`src/rtl/jtframe_arb_pkg.sv`:
```
// ---------------------------------------------------------------------------
// jtframe_arb_pkg
// Shared definitions for the SDRAM bank arbiter (jtframe_sdram_arb) and its
// round-robin picker (jtframe_arb_rr).
//   arbState_t : arbiter FSM states IDLE -> ISSUE -> WAIT -> IDLE
//   DSN_NONE   : byte-strobe value with both bytes disabled (active low)
// ---------------------------------------------------------------------------
package jtframe_arb_pkg;

  typedef enum logic [1:0] {
    IDLE  = 2'd0,
    ISSUE = 2'd1,
    WAIT  = 2'd2
  } arbState_t;

  localparam logic [1:0] DSN_NONE = 2'b11;

endpackage

```
`src/rtl/jtframe_arb_rr.sv`:
```
// ---------------------------------------------------------------------------
// jtframe_arb_rr
// Combinational round-robin picker for jtframe_sdram_arb.
// Searches i_last+1, i_last+2, ... (mod NCL) and returns the first requester.
// Optional feature macro: JTFRAME_ARB_PRIO0_EN
//   When defined, client 0 wins unless it was the last client granted, and
//   clients 1..NCL-1 rotate among themselves from their own pointer
//   i_rrLast. This lets client 0 interleave with every other client.
// Ports:
//   i_req    : request vector, one bit per client
//   i_last   : index of the last granted client
//   i_rrLast : (PRIO0 only) last granted client among 1..NCL-1
//   o_winner : index of the chosen client (meaningful when o_any=1)
//   o_any    : at least one client is requesting
// ---------------------------------------------------------------------------
module jtframe_arb_rr
  import jtframe_arb_pkg::*;
#(
  parameter int NCL = 4,
  parameter int GW  = $clog2(NCL)
) (
  input  logic [NCL-1:0] i_req,
  input  logic [GW-1:0]  i_last,
`ifdef JTFRAME_ARB_PRIO0_EN
  input  logic [GW-1:0]  i_rrLast,
`endif
  output logic [GW-1:0]  o_winner,
  output logic           o_any
);

  logic          w_found;
  logic [GW-1:0] w_idx;

  assign o_any = |i_req;

`ifdef JTFRAME_ARB_PRIO0_EN
  // Client 0 first unless it just had a turn; otherwise rotate over 1..NCL-1,
  // falling back to client 0 when nobody else is asking.
  always_comb begin
    o_winner = i_last;
    w_found  = 1'b0;
    w_idx    = '0;
    if (i_req[0] && (i_last != '0)) begin
      o_winner = '0;
      w_found  = 1'b1;
    end
    for (int k = 1; k <= NCL; k++) begin
      w_idx = GW'((int'(i_rrLast) + k) % NCL);
      if (!w_found && (w_idx != '0) && i_req[w_idx]) begin
        o_winner = w_idx;
        w_found  = 1'b1;
      end
    end
    if (!w_found && i_req[0]) begin
      o_winner = '0;
    end
  end
`else
  // Plain rotation: the client right after the last grant has top priority.
  always_comb begin
    o_winner = i_last;
    w_found  = 1'b0;
    w_idx    = '0;
    for (int k = 1; k <= NCL; k++) begin
      w_idx = GW'((int'(i_last) + k) % NCL);
      if (!w_found && i_req[w_idx]) begin
        o_winner = w_idx;
        w_found  = 1'b1;
      end
    end
  end
`endif

endmodule

```
`src/rtl/jtframe_sdram_arb.sv`:
```
// ---------------------------------------------------------------------------
// jtframe_sdram_arb
// Shares one SDRAM bank port between NCL game-side clients. One transaction
// is in flight at a time; the winner's address/data/strobes are registered
// in IDLE and held on the bank port until the controller acknowledges.
// Optional feature macro: JTFRAME_ARB_PRIO0_EN (client 0 priority, see
// jtframe_arb_rr).
// Ports:
//   clk, rst_n          : clock, asynchronous active-low reset
//   cl_req/cl_wr        : per-client request and write flag
//   cl_addr/cl_din/cl_dsn: per-client packed address, write data, strobes
//   cl_rdy              : one-cycle done pulse for the served client
//   cl_dout             : last read data, held until the next read completes
//   ba_addr/ba_rd/ba_wr/ba_din/ba_dsn : command to the bank port
//   ba_ack/ba_rdy       : controller accepted / transaction finished
//   sdram_dout          : read data from the controller
//   grant               : current or last granted client
//   busy                : arbiter is outside IDLE
// ---------------------------------------------------------------------------
module jtframe_sdram_arb
  import jtframe_arb_pkg::*;
#(
  parameter int NCL = 4,
  parameter int AW  = 22,
  parameter int DW  = 16,
  parameter int GW  = $clog2(NCL)
) (
  input  logic              clk,
  input  logic              rst_n,
  input  logic [NCL-1:0]    cl_req,
  input  logic [NCL-1:0]    cl_wr,
  input  logic [NCL*AW-1:0] cl_addr,
  input  logic [NCL*DW-1:0] cl_din,
  input  logic [NCL*2-1:0]  cl_dsn,
  output logic [NCL-1:0]    cl_rdy,
  output logic [DW-1:0]     cl_dout,
  output logic [AW-1:0]     ba_addr,
  output logic              ba_rd,
  output logic              ba_wr,
  output logic [DW-1:0]     ba_din,
  output logic [1:0]        ba_dsn,
  input  logic              ba_ack,
  input  logic              ba_rdy,
  input  logic [DW-1:0]     sdram_dout,
  output logic [GW-1:0]     grant,
  output logic              busy
);

  arbState_t      r_state;
  logic [AW-1:0]  r_addr;
  logic [DW-1:0]  r_din;
  logic [1:0]     r_dsn;
  logic           r_rd;
  logic           r_wr;
  logic           r_isWr;
  logic [NCL-1:0] r_rdy;
  logic [DW-1:0]  r_dout;
  logic [GW-1:0]  r_grant;
`ifdef JTFRAME_ARB_PRIO0_EN
  logic [GW-1:0]  r_rrPtr;
`endif

  logic [GW-1:0]  w_winner;
  logic           w_any;

  jtframe_arb_rr #(
    .NCL (NCL),
    .GW  (GW)
  ) u_rr (
    .i_req    (cl_req),
    .i_last   (r_grant),
`ifdef JTFRAME_ARB_PRIO0_EN
    .i_rrLast (r_rrPtr),
`endif
    .o_winner (w_winner),
    .o_any    (w_any)
  );

  // Single FSM with registered outputs. While cl_rdy is pulsing the served
  // client has not yet had a chance to drop its request, so that IDLE cycle
  // never arbitrates; this also guarantees at least one IDLE cycle per
  // transaction.
  always_ff @(posedge clk or negedge rst_n) begin
    if (!rst_n) begin
      r_state <= IDLE;
      r_addr  <= '0;
      r_din   <= '0;
      r_dsn   <= DSN_NONE;
      r_rd    <= 1'b0;
      r_wr    <= 1'b0;
      r_isWr  <= 1'b0;
      r_rdy   <= '0;
      r_dout  <= '0;
      r_grant <= GW'(NCL - 1);
`ifdef JTFRAME_ARB_PRIO0_EN
      r_rrPtr <= GW'(NCL - 1);
`endif
    end else begin
      r_rdy <= '0;
      case (r_state)
        IDLE: begin
          if (w_any && (r_rdy == '0)) begin
            r_addr  <= cl_addr[int'(w_winner)*AW +: AW];
            r_din   <= cl_din[int'(w_winner)*DW +: DW];
            r_dsn   <= cl_dsn[int'(w_winner)*2 +: 2];
            r_isWr  <= cl_wr[w_winner];
            r_rd    <= ~cl_wr[w_winner];
            r_wr    <= cl_wr[w_winner];
            r_grant <= w_winner;
`ifdef JTFRAME_ARB_PRIO0_EN
            if (w_winner != '0) begin
              r_rrPtr <= w_winner;
            end
`endif
            r_state <= ISSUE;
          end
        end
        ISSUE: begin
          if (ba_ack) begin
            r_rd <= 1'b0;
            r_wr <= 1'b0;
            // A controller may finish in the same cycle it accepts.
            if (ba_rdy) begin
              if (!r_isWr) begin
                r_dout <= sdram_dout;
              end
              r_rdy[r_grant] <= 1'b1;
              r_state        <= IDLE;
            end else begin
              r_state <= WAIT;
            end
          end
        end
        WAIT: begin
          if (ba_rdy) begin
            if (!r_isWr) begin
              r_dout <= sdram_dout;
            end
            r_rdy[r_grant] <= 1'b1;
            r_state        <= IDLE;
          end
        end
        default: begin
          r_state <= IDLE;
        end
      endcase
    end
  end

  assign ba_addr = r_addr;
  assign ba_din  = r_din;
  assign ba_dsn  = r_dsn;
  assign ba_rd   = r_rd;
  assign ba_wr   = r_wr;
  assign cl_rdy  = r_rdy;
  assign cl_dout = r_dout;
  assign grant   = r_grant;
  assign busy    = (r_state != IDLE);

endmodule

```
`config.mk`:
```
export PLATFORM = ihp-sg13g2
export DESIGN_NAME = jtframe_sdram_arb
export DESIGN_NICKNAME = d
export VERILOG_FILES = /design/src/rtl/jtframe_arb_pkg.sv /design/src/rtl/jtframe_arb_rr.sv /design/src/rtl/jtframe_sdram_arb.sv
export SDC_FILE = /design/constraint.sdc
export NUM_CORES = 1
export LEC_CHECK = 0
export ABC_AREA = 0
export BUFFER_PORTS_ARGS = -buffer_cell sg13g2_buf_4
export CAP_MARGIN = 20
export CORE_UTILIZATION = 46
export CTS_CLUSTER_SIZE = 7
export DETAILED_ROUTE_END_ITERATION = 10
export GPL_TIMING_DRIVEN = 0
export PLACE_DENSITY_LB_ADDON = 0.12
export SYNTH_ARGS = -nofsm -noshare
export SYNTH_HDL_FRONTEND = slang
export SYNTH_SLANG_ARGS = --single-unit
```
`constraint.sdc`:
```
create_clock -name clk -period 1.5 [get_ports clk]
set_clock_uncertainty 0.15 [all_clocks]
set_input_delay 0.3 -clock clk [delete_from_list [all_inputs] [get_ports clk]]
set_output_delay 0.3 -clock clk [all_outputs]
set_load 0.01 [all_outputs]
```
==> flow_summary.json, run 1 <==
{
  "status": "finished with violations",
  "violations": "fanout limit, setup timing",
  "cts_sinks": 67,
  "antenna_cells": 0,
  "arrival_ns": 1.82,
  "switching_power_mw": 3.77,
  "yosysWarningCount": 1,
  "drv_slew": 0,
  "drtAntennaViolNets": 0,
  "clk_latency_ns": 0.33,
  "critPathLaunchType": "register",
  "p_int_mw": 8.08,
  "cp_slowest_stage_delay_ns": 0.22,
  "crit_type": "register to register",
  "synth_top_area_share_pct": 48.1,
  "crit_required_ns": 1.54,
  "fin_area_sq_mm": 0.0129,
  "n_tap_cell": 0,
  "dieArea_sq_mm": 0.0246,
  "seq_area_frac_synth_pct": 48.1,
  "die_w_microns": 157,
  "synth_area_leaders": "dfrbpq_1 (48%), o21ai_1 (16%), a21o_1 (7.1%)",
  "final_cells": 790,
  "syn-cell-area_sq_mm": 0.00682,
  "final.setup.tns_ns": -6.39,
  "synthCells": 418,
  "crit_chain": "buf_8 > buf_8 > mux2_1 > a22oi_1 > and2_1 > buf_8 > buf_1 > buf_1 > o21ai_1 > a21oi_1",
  "grt_max_degree": 17,
  "final_common_cell": "buf_4",
  "wl_per_cell_microns": 36.8,
  "start_util_pct": 48.0,
  "grt_pass1_vias": 4771,
  "hold_viol": 0,
  "drt_pass1_iterations": 5,
  "ios": 253,
  "end_kind": "register",
  "crit_top_cell": "buf_8",
  "power_leakage_nw": 267,
  "cts-root-buf": "buf_4",
  "placed_cells": 715,
  "seqPwrFrac_pct": 32.8,
  "fp.coreArea_sq_mm": 0.0142,
  "ctsLongestPathBuffers": 2,
  "post-route-period-util_pct": 119,
  "worst_slew_pin_slew_ns": 0.248,
  "track_usage_pct": 14.1,
  "viasPerCell": 6.48,
  "peakVddDrop_mv": 14.0,
  "numCtsBuffers": 17,
  "worst_slack_ns": -0.279,
  "layout_common_cells": "buf_4 (264), o21ai_1 (123), dfrbpq_1 (65)",
  "htree_levels": 4,
  "post-place-ws_ns": -0.730,
  "drt_drc_violations_left": 0,
  "gpl.final_weighted_congestion": 0.602,
  "drv_cap": 0,
  "ys_types": 27,
  "slowest_stage": "buf_1",
  "powerDensity_mw_per_mm2": 917,
  "hp-class": "input pin to register",
  "cts_tree": "built",
  "swShare_pct": 31.8,
  "synthToLayoutAreaGrowth_pct": 89.3,
  "syn_avg_cell_area_sq_um": 16.3,
  "clk_pin_slew_ns": 0.04,
  "period_needed_ns": 1.78,
  "setup_viol": 46,
  "vias": 5117,
  "fp.dieH_microns": 157,
  "dr.first_iter.drc_count": 485,
  "synthFlopType": "dfrbpq_1",
  "syn_nets": 606,
  "drive_gt1_share_pct": 44.2,
  "max_freq_ghz": 0.562,
  "ys_ff_latch": 67,
  "critPathMaxFanout": 8,
  "pwr-share-comb_pct": 55.2,
  "overflow": 0,
  "fanout_violations": 1,
  "io_buffers": 252,
  "antenna_found_initial": 0,
  "rsz0062_at_grt": "true",
  "nNetsFinal": 967,
  "place_area_sq_mm": 0.0108,
  "rows": 31,
  "relSlewSlack_pct": 90.1,
  "timing.hold.ws_ns": 0.0207,
  "synth_top_area_cell": "dfrbpq_1",
  "grt_first_pass_wirelength_mm": 37.5,
  "routed_wl_mm": 29.1,
  "p_clk_share_pct": 11.9,
  "hpwl_mm": 19.5
}
## cell type report
cell class	count	area, sq um
plain buffers	34	708
repair buffers	344	5260
fillers	342	1310
inverters	8	50.8
multi-input cells	307	3150
clock buffers	17	392
clock inverters	13	70.8
flip-flops and latches	67	3290
## registers in the layout (all words and copies together) (netlist names)
name     flops
ba_addr     22
ba_din      16
cl_dout     16
cl_rdy       4
ba_dsn       2
grant        2
r_state      2
ba_rd        1
ba_wr        1
r_isWr       1
## stage by stage
stage	util [%]	total power [mW]
finish	90.8	11.8
global route	90.8	12.3
CTS	87.1	11.1
detailed placement	76.0	8.31
global placement	73.7	7.96
floorplan	-	6.15
## worst max-delay path: cells and delay by family, from the launching register on
family | cells | cell delay [ns]
multiplexers | 1 | 0.15
flip-flops | 1 | 0.20
buffers and inverters | 5 | 0.59
AO/OA/AOI/OAI | 3 | 0.41
AND/OR/NAND/NOR | 1 | 0.15
## synthesized netlist by cell type, types with 2 or more instances
cell,instances
nor3_1,4
buf_2,11
buf_4,8
or2_1,3
nand2_2,2
nor2b_1,3
buf_1,15
or3_1,2
a21o_1,38
nand2_1,8
nand2b_1,41
o21ai_1,123
a21oi_1,42
mux2_1,19
dfrbpq_1,67
inv_1,8
buf_8,2
nand3_1,6
and2_1,2
nor2_1,5
a22oi_1,3
## layer usage
| metal | vias to the layer above | wire length [microns] | global-route usage, % |
|---|---|---|---|
| Metal5 | - | 12 | 0 |
| Metal4 | 6 | 2800 | 1.98 |
| Metal1 | 2277 | - | - |
| Metal2 | 2458 | 14700 | 36.2 |
| Metal3 | 376 | 11500 | 20.2 |
## final timing paths
check | from | endpoint | slack (ns) | cells after the start
min in group asynchronous | rst_n | ba_addr[6] | 0.35 | 3
max reg2reg | grant[1] | ba_din[1] | -0.28 | 10
min reg2reg | r_state[1] | r_state[0] | 0.12 | 1
max | grant[1] | ba_din[1] | -0.28 | 10
min | cl_addr[61] | ba_addr[17] | 0.02 | 3
max in group asynchronous | rst_n | cl_dout[15] | 0.03 | 6
## logic make-up after synthesis
logic type	count (synthesis)	synth area share, %
buf+inv	44	6.09
mux	19	5.05
flops	67	48.1
simple gates	80	10.8
compound gates	208	29.9
## power groups by stage
| stage | sequential, mW | clock, mW | combinational [mW] |
|---|---|---|---|
| floorplan | 3.93 | 0 | 2.21 |
| global placement | 3.82 | 0 | 4.14 |
| detailed placement | 3.85 | 0 | 4.46 |
| global route | 3.94 | 1.49 | 6.91 |
| finish | 3.89 | 1.41 | 6.54 |
| CTS | 3.84 | 1.38 | 5.87 |
## repair_timing
| item | CTS | global route |
|---|---|---|
| hold endpoints to repair | 4 | 14 |
| pin swaps | 30 | 26 |
| gates resized for setup | 113 | 24 |
| setup buffers | 21 | 11 |
| hold buffers | 1 | 14 |
| setup endpoints to repair | 53 | 53 |
No activity file was read; power rests on OpenSTA's default activity.
==> inputs of run 2 (changes only) <==
- CORE_UTILIZATION: 46 -> 47
- CTS_BUF_LIST: unset -> sg13g2_buf_2 sg13g2_buf_4 sg13g2_buf_8
==> flow_summary.json, run 2 (synthesis gave the netlist of run 1 again) <==
{
  "hold_depth": 2,
  "reg2reg_depth": 12,
  "hp-class": "input pin to register",
  "post-place-ws_ns": -0.733,
  "antenna_cells": 0,
  "place_area_sq_mm": 0.0108,
  "crit_top_cell": "buf_16",
  "fanout_violations": 1,
  "wl_metal4_mm": 2.51,
  "status": "finished with violations",
  "max_freq_ghz": 0.552,
  "layout_common_cells": "buf_4 (268), o21ai_1 (123), dfrbpq_1 (66)",
  "cts_tree": "built",
  "metal3_wirelength_mm": 11.6,
  "ctsLongestPathBuffers": 2,
  "drive_gt1_share_pct": 45.0,
  "final_common_cell": "buf_4",
  "drv_cap": 0,
  "grt_first_pass_wirelength_mm": 36.4,
  "vias": 4979,
  "crit_chain": "buf_8 > buf_4 > mux2_1 > a22oi_1 > and2_2 > nand2_2 > buf_8 > buf_16 > buf_16 > buf_16 > o21ai_1 > a21oi_1",
  "critPathMaxFanout": 8,
  "worst_slack_ns": -0.313,
  "violations": "fanout limit, setup timing",
  "critPathLaunchType": "register",
  "start_util_pct": 48.5,
  "io_buffers": 252,
  "overflow": 0,
  "end_kind": "register",
  "gpl.final_weighted_congestion": 0.600,
  "nNetsFinal": 957,
  "timing.hold.ws_ns": 0.0185,
  "cts-root-buf": "buf_4",
  "drtAntennaViolNets": 0,
  "wl_metal2_mm": 14.5,
  "clk_latency_ns": 0.33,
  "routed_wl_mm": 28.6,
  "cts_sinks": 67,
  "slowest_stage": "and2_2",
  "numCtsBuffers": 17,
  "period_needed_ns": 1.81,
  "synthToLayoutAreaGrowth_pct": 86.9,
  "viasPerCell": 6.38,
  "crit_type": "register to register",
  "power_leakage_nw": 259,
  "fin_util_pct": 90.7,
  "rsz0062_at_grt": "true",
  "ios": 253,
  "track_usage_pct": 13.9,
  "wl_per_cell_microns": 36.7,
  "final.setup.tns_ns": -9.37,
  "arrival_ns": 1.86,
  "drt_pass1_iterations": 4,
  "drt_drc_violations_left": 0,
  "fin_area_sq_mm": 0.0128,
  "rows": 31,
  "hold_viol": 0,
  "relSlewSlack_pct": 88.3,
  "final_cells": 780,
  "grt_max_degree": 17,
  "htree_levels": 4,
  "power_mw": 11.7,
  "dieArea_sq_mm": 0.0242,
  "n_tap_cell": 0,
  "post-route-period-util_pct": 121,
  "powerDensity_mw_per_mm2": 914,
  "crit_required_ns": 1.55,
  "die_w_microns": 155,
  "antenna_found_initial": 0,
  "hpwl_mm": 19.5,
  "placed_cells": 714,
  "dr.first_iter.drc_count": 515,
  "cp_slowest_stage_delay_ns": 0.20,
  "fp.dieH_microns": 155,
  "fp.coreArea_sq_mm": 0.0141,
  "peakVddDrop_mv": 11.9,
  "drv_slew": 0,
  "grt_pass1_vias": 4663,
  "clk_pin_slew_ns": 0.03,
  "worst_slew_pin_slew_ns": 0.292,
  "setup_viol": 45,
  "largest_reg_flops": 22
}
[run 2: cell type report]
cell class	instances	area (sq um)
sequential	67	3280
clock buffer	17	392
fill	370	1300
timing repair buffer	336	5150
multi-input combinational	307	3160
inverter	8	50.8
clock inverter	13	70.8
buffer	32	648
[run 2: timing repair]
action                     CTS  global route
resized for setup          103            37
gates cloned                 0             0
hold endpoints to repair     8            12
hold buffers                 6            12
setup buffers               18             4
setup endpoints to repair   53            53
pin swaps                   21            24
[run 2: final timing paths]
check / from / slack [ns] / end
setup reg to reg: grant[1] / -0.31 / ba_din[6]
max in group asynchronous: rst_n / 0.17 / ba_din[6]
hold reg to reg: r_state[1] / 0.12 / r_state[0]
setup / recovery: grant[1] / -0.31 / ba_din[6]
min in group asynchronous: rst_n / 0.39 / ba_din[5]
hold / removal: sdram_dout[6] / 0.02 / cl_dout[6]
[run 2: where the power goes]
part           internal [mW]  switching (mW)  total, mW
combinational           3.53            2.82       6.35
sequential              3.57           0.314       3.88
clock                  0.830           0.596       1.43
total                   7.93            3.73       11.7
[run 2: worst max-delay path: cells and delay by family, from the launching register on]
kind                   cells  cell delay (ns)
buffers and inverters      6             0.49
AO/OA/AOI/OAI              3             0.35
AND/OR/NAND/NOR            2             0.31
flip-flops                 1             0.19
multiplexers               1             0.18
[run 2: per-layer routing]
metal / share of wire [%] / GRT usage [%]
Metal5: 0 / 0
Metal4: 8.8 / 0.511
Metal3: 40 / 20.0
Metal2: 51 / 36.9
==> inputs of run 3 (changes only) <==
- MAX_ROUTING_LAYER: unset -> Metal4
==> flow_summary.json, run 3 (synthesis gave the netlist of run 1 again) <==
{
  "numCtsBuffers": 17,
  "ios": 253,
  "worst_slew_pin_slew_ns": 0.271,
  "rows": 31,
  "worst_slack_ns": -0.271,
  "drtAntennaViolNets": 0,
  "period_needed_ns": 1.77,
  "fp.dieH_microns": 155,
  "die_w_microns": 155,
  "n_tap_cell": 0,
  "relSlewSlack_pct": 89.2,
  "slowest_stage": "dfrbpq_2",
  "drive_gt1_share_pct": 44.4,
  "synthToLayoutAreaGrowth_pct": 88.5,
  "dieArea_sq_mm": 0.0242,
  "critPathLaunchType": "register",
  "drv_slew": 0,
  "fp.coreArea_sq_mm": 0.0141,
  "crit_type": "register to register",
  "clk_latency_ns": 0.34,
  "fin_area_sq_mm": 0.0129,
  "gpl.final_weighted_congestion": 0.755,
  "arrival_ns": 1.82,
  "powerDensity_mw_per_mm2": 913,
  "dr.first_iter.drc_count": 529,
  "grt_pass1_vias": 4688,
  "hold_depth": 3,
  "final_cells": 789,
  "power_leakage_nw": 257,
  "wl_metal2_mm": 14.7,
  "hp-class": "input pin to register",
  "worst_hold_startpoint": "cl_addr[48]",
  "crit_chain": "buf_8 > buf_8 > mux2_1 > a22oi_1 > and2_2 > nand2_2 > buf_8 > buf_16 > buf_16 > buf_16 > o21ai_1 > a21oi_1",
  "max_freq_ghz": 0.565,
  "cts-root-buf": "buf_4",
  "timing.hold.ws_ns": 0.0200,
  "final_common_cell": "buf_4",
  "r2r-end": "ba_din[5]",
  "largest_reg_flops": 22,
  "end_kind": "register",
  "htree_levels": 4,
  "setup_viol": 45,
  "peakVddDrop_mv": 17.8,
  "post-place-ws_ns": -0.733,
  "wl_per_cell_microns": 37.8,
  "wl_metal4_mm": 3.53,
  "placed_cells": 714,
  "cts_sinks": 67,
  "clk_pin_slew_ns": 0.03,
  "critPathMaxFanout": 8,
  "antenna_found_initial": 0,
  "final.setup.tns_ns": -7.80,
  "drt_drc_violations_left": 0,
  "reg2reg_from": "grant[1]",
  "place_area_sq_mm": 0.0108,
  "n_fill_cell": 340,
  "viasPerCell": 6.60,
  "violations": "fanout limit, setup timing",
  "power_mw": 11.7,
  "cts_tree": "built",
  "fanout_violations": 1,
  "grt_first_pass_wirelength_mm": 36.5,
  "r2r_slack_ns": -0.27,
  "grt_max_degree": 17,
  "status": "finished with violations",
  "nNetsFinal": 966,
  "overflow": 0,
  "drt_pass1_iterations": 5,
  "ctsLongestPathBuffers": 2,
  "hold_viol": 0,
  "hpwl_mm": 19.5,
  "track_usage_pct": 19.2,
  "drv_cap": 0,
  "antenna_cells": 0,
  "vias": 5205,
  "post-route-period-util_pct": 118,
  "reg2reg_depth": 12,
  "fin_util_pct": 91.5,
  "routed_wl_mm": 29.8,
  "io_buffers": 252,
  "metal3_wirelength_mm": 11.6,
  "start_util_pct": 48.5,
  "rsz0062_at_grt": "true",
  "crit_required_ns": 1.55,
  "layout_common_cells": "buf_4 (270), o21ai_1 (123), dfrbpq_1 (66)",
  "min_to": "ba_addr[4]",
  "cp_slowest_stage_delay_ns": 0.20
}
==> run 3: worst max-delay path: cells and delay by family (launching register included) <==
family	cells	cell delay (ns)
AO/OA/AOI/OAI	3	0.36
flip-flops	1	0.20
buffers and inverters	6	0.47
AND/OR/NAND/NOR	2	0.29
multiplexers	1	0.16
==> run 3: area by class of cell <==
class | instances | area [sq um] | area share [%]
sequential | 67 | 3280 | 25.5
clock buffer | 17 | 392 | 3.05
timing repair buffer | 342 | 5240 | 40.7
clock inverter | 13 | 70.8 | 0.550
inverter | 8 | 50.8 | 0.395
buffer | 35 | 670 | 5.20
multi-input combinational | 307 | 3160 | 24.6
==> run 3: report_power, final <==
group | total [mW] | internal, mW | switching, mW
clock | 1.42 | 0.830 | 0.594
sequential | 3.89 | 3.57 | 0.327
combinational | 6.43 | 3.52 | 2.91
total | 11.7 | 7.92 | 3.83
==> run 3: timing repair <==
action	in CTS	in global routing
hold buffers	6	18
endpoints found under the hold margin	8	17
setup endpoints to repair	53	53
resized for setup	103	33
setup buffers	18	4
pin swaps	21	25
==> run 3: layer usage <==
layer,share of wire (%),global-route usage (%),vias to the layer above
Metal1,-,-,2273
Metal4,12,0.511,0
Metal3,39,20.0,422
Metal2,49,37.0,2510
Metal5,0,-,-
==> run 3: how the worst max path moves through the flow <==
stage | startpoint | end | slack (ns) | cells after the start
floorplan | cl_req[0] | ba_dsn[1] | 0.1 | 9
global placement | cl_req[1] | ba_addr[15] | -0.13 | 9
detailed placement | cl_req[1] | ba_din[5] | -0.73 | 13
CTS | cl_rdy[1] | ba_din[5] | -0.16 | 12
global route | grant[1] | ba_din[5] | -0.32 | 12
finish | grant[1] | ba_din[5] | -0.27 | 12
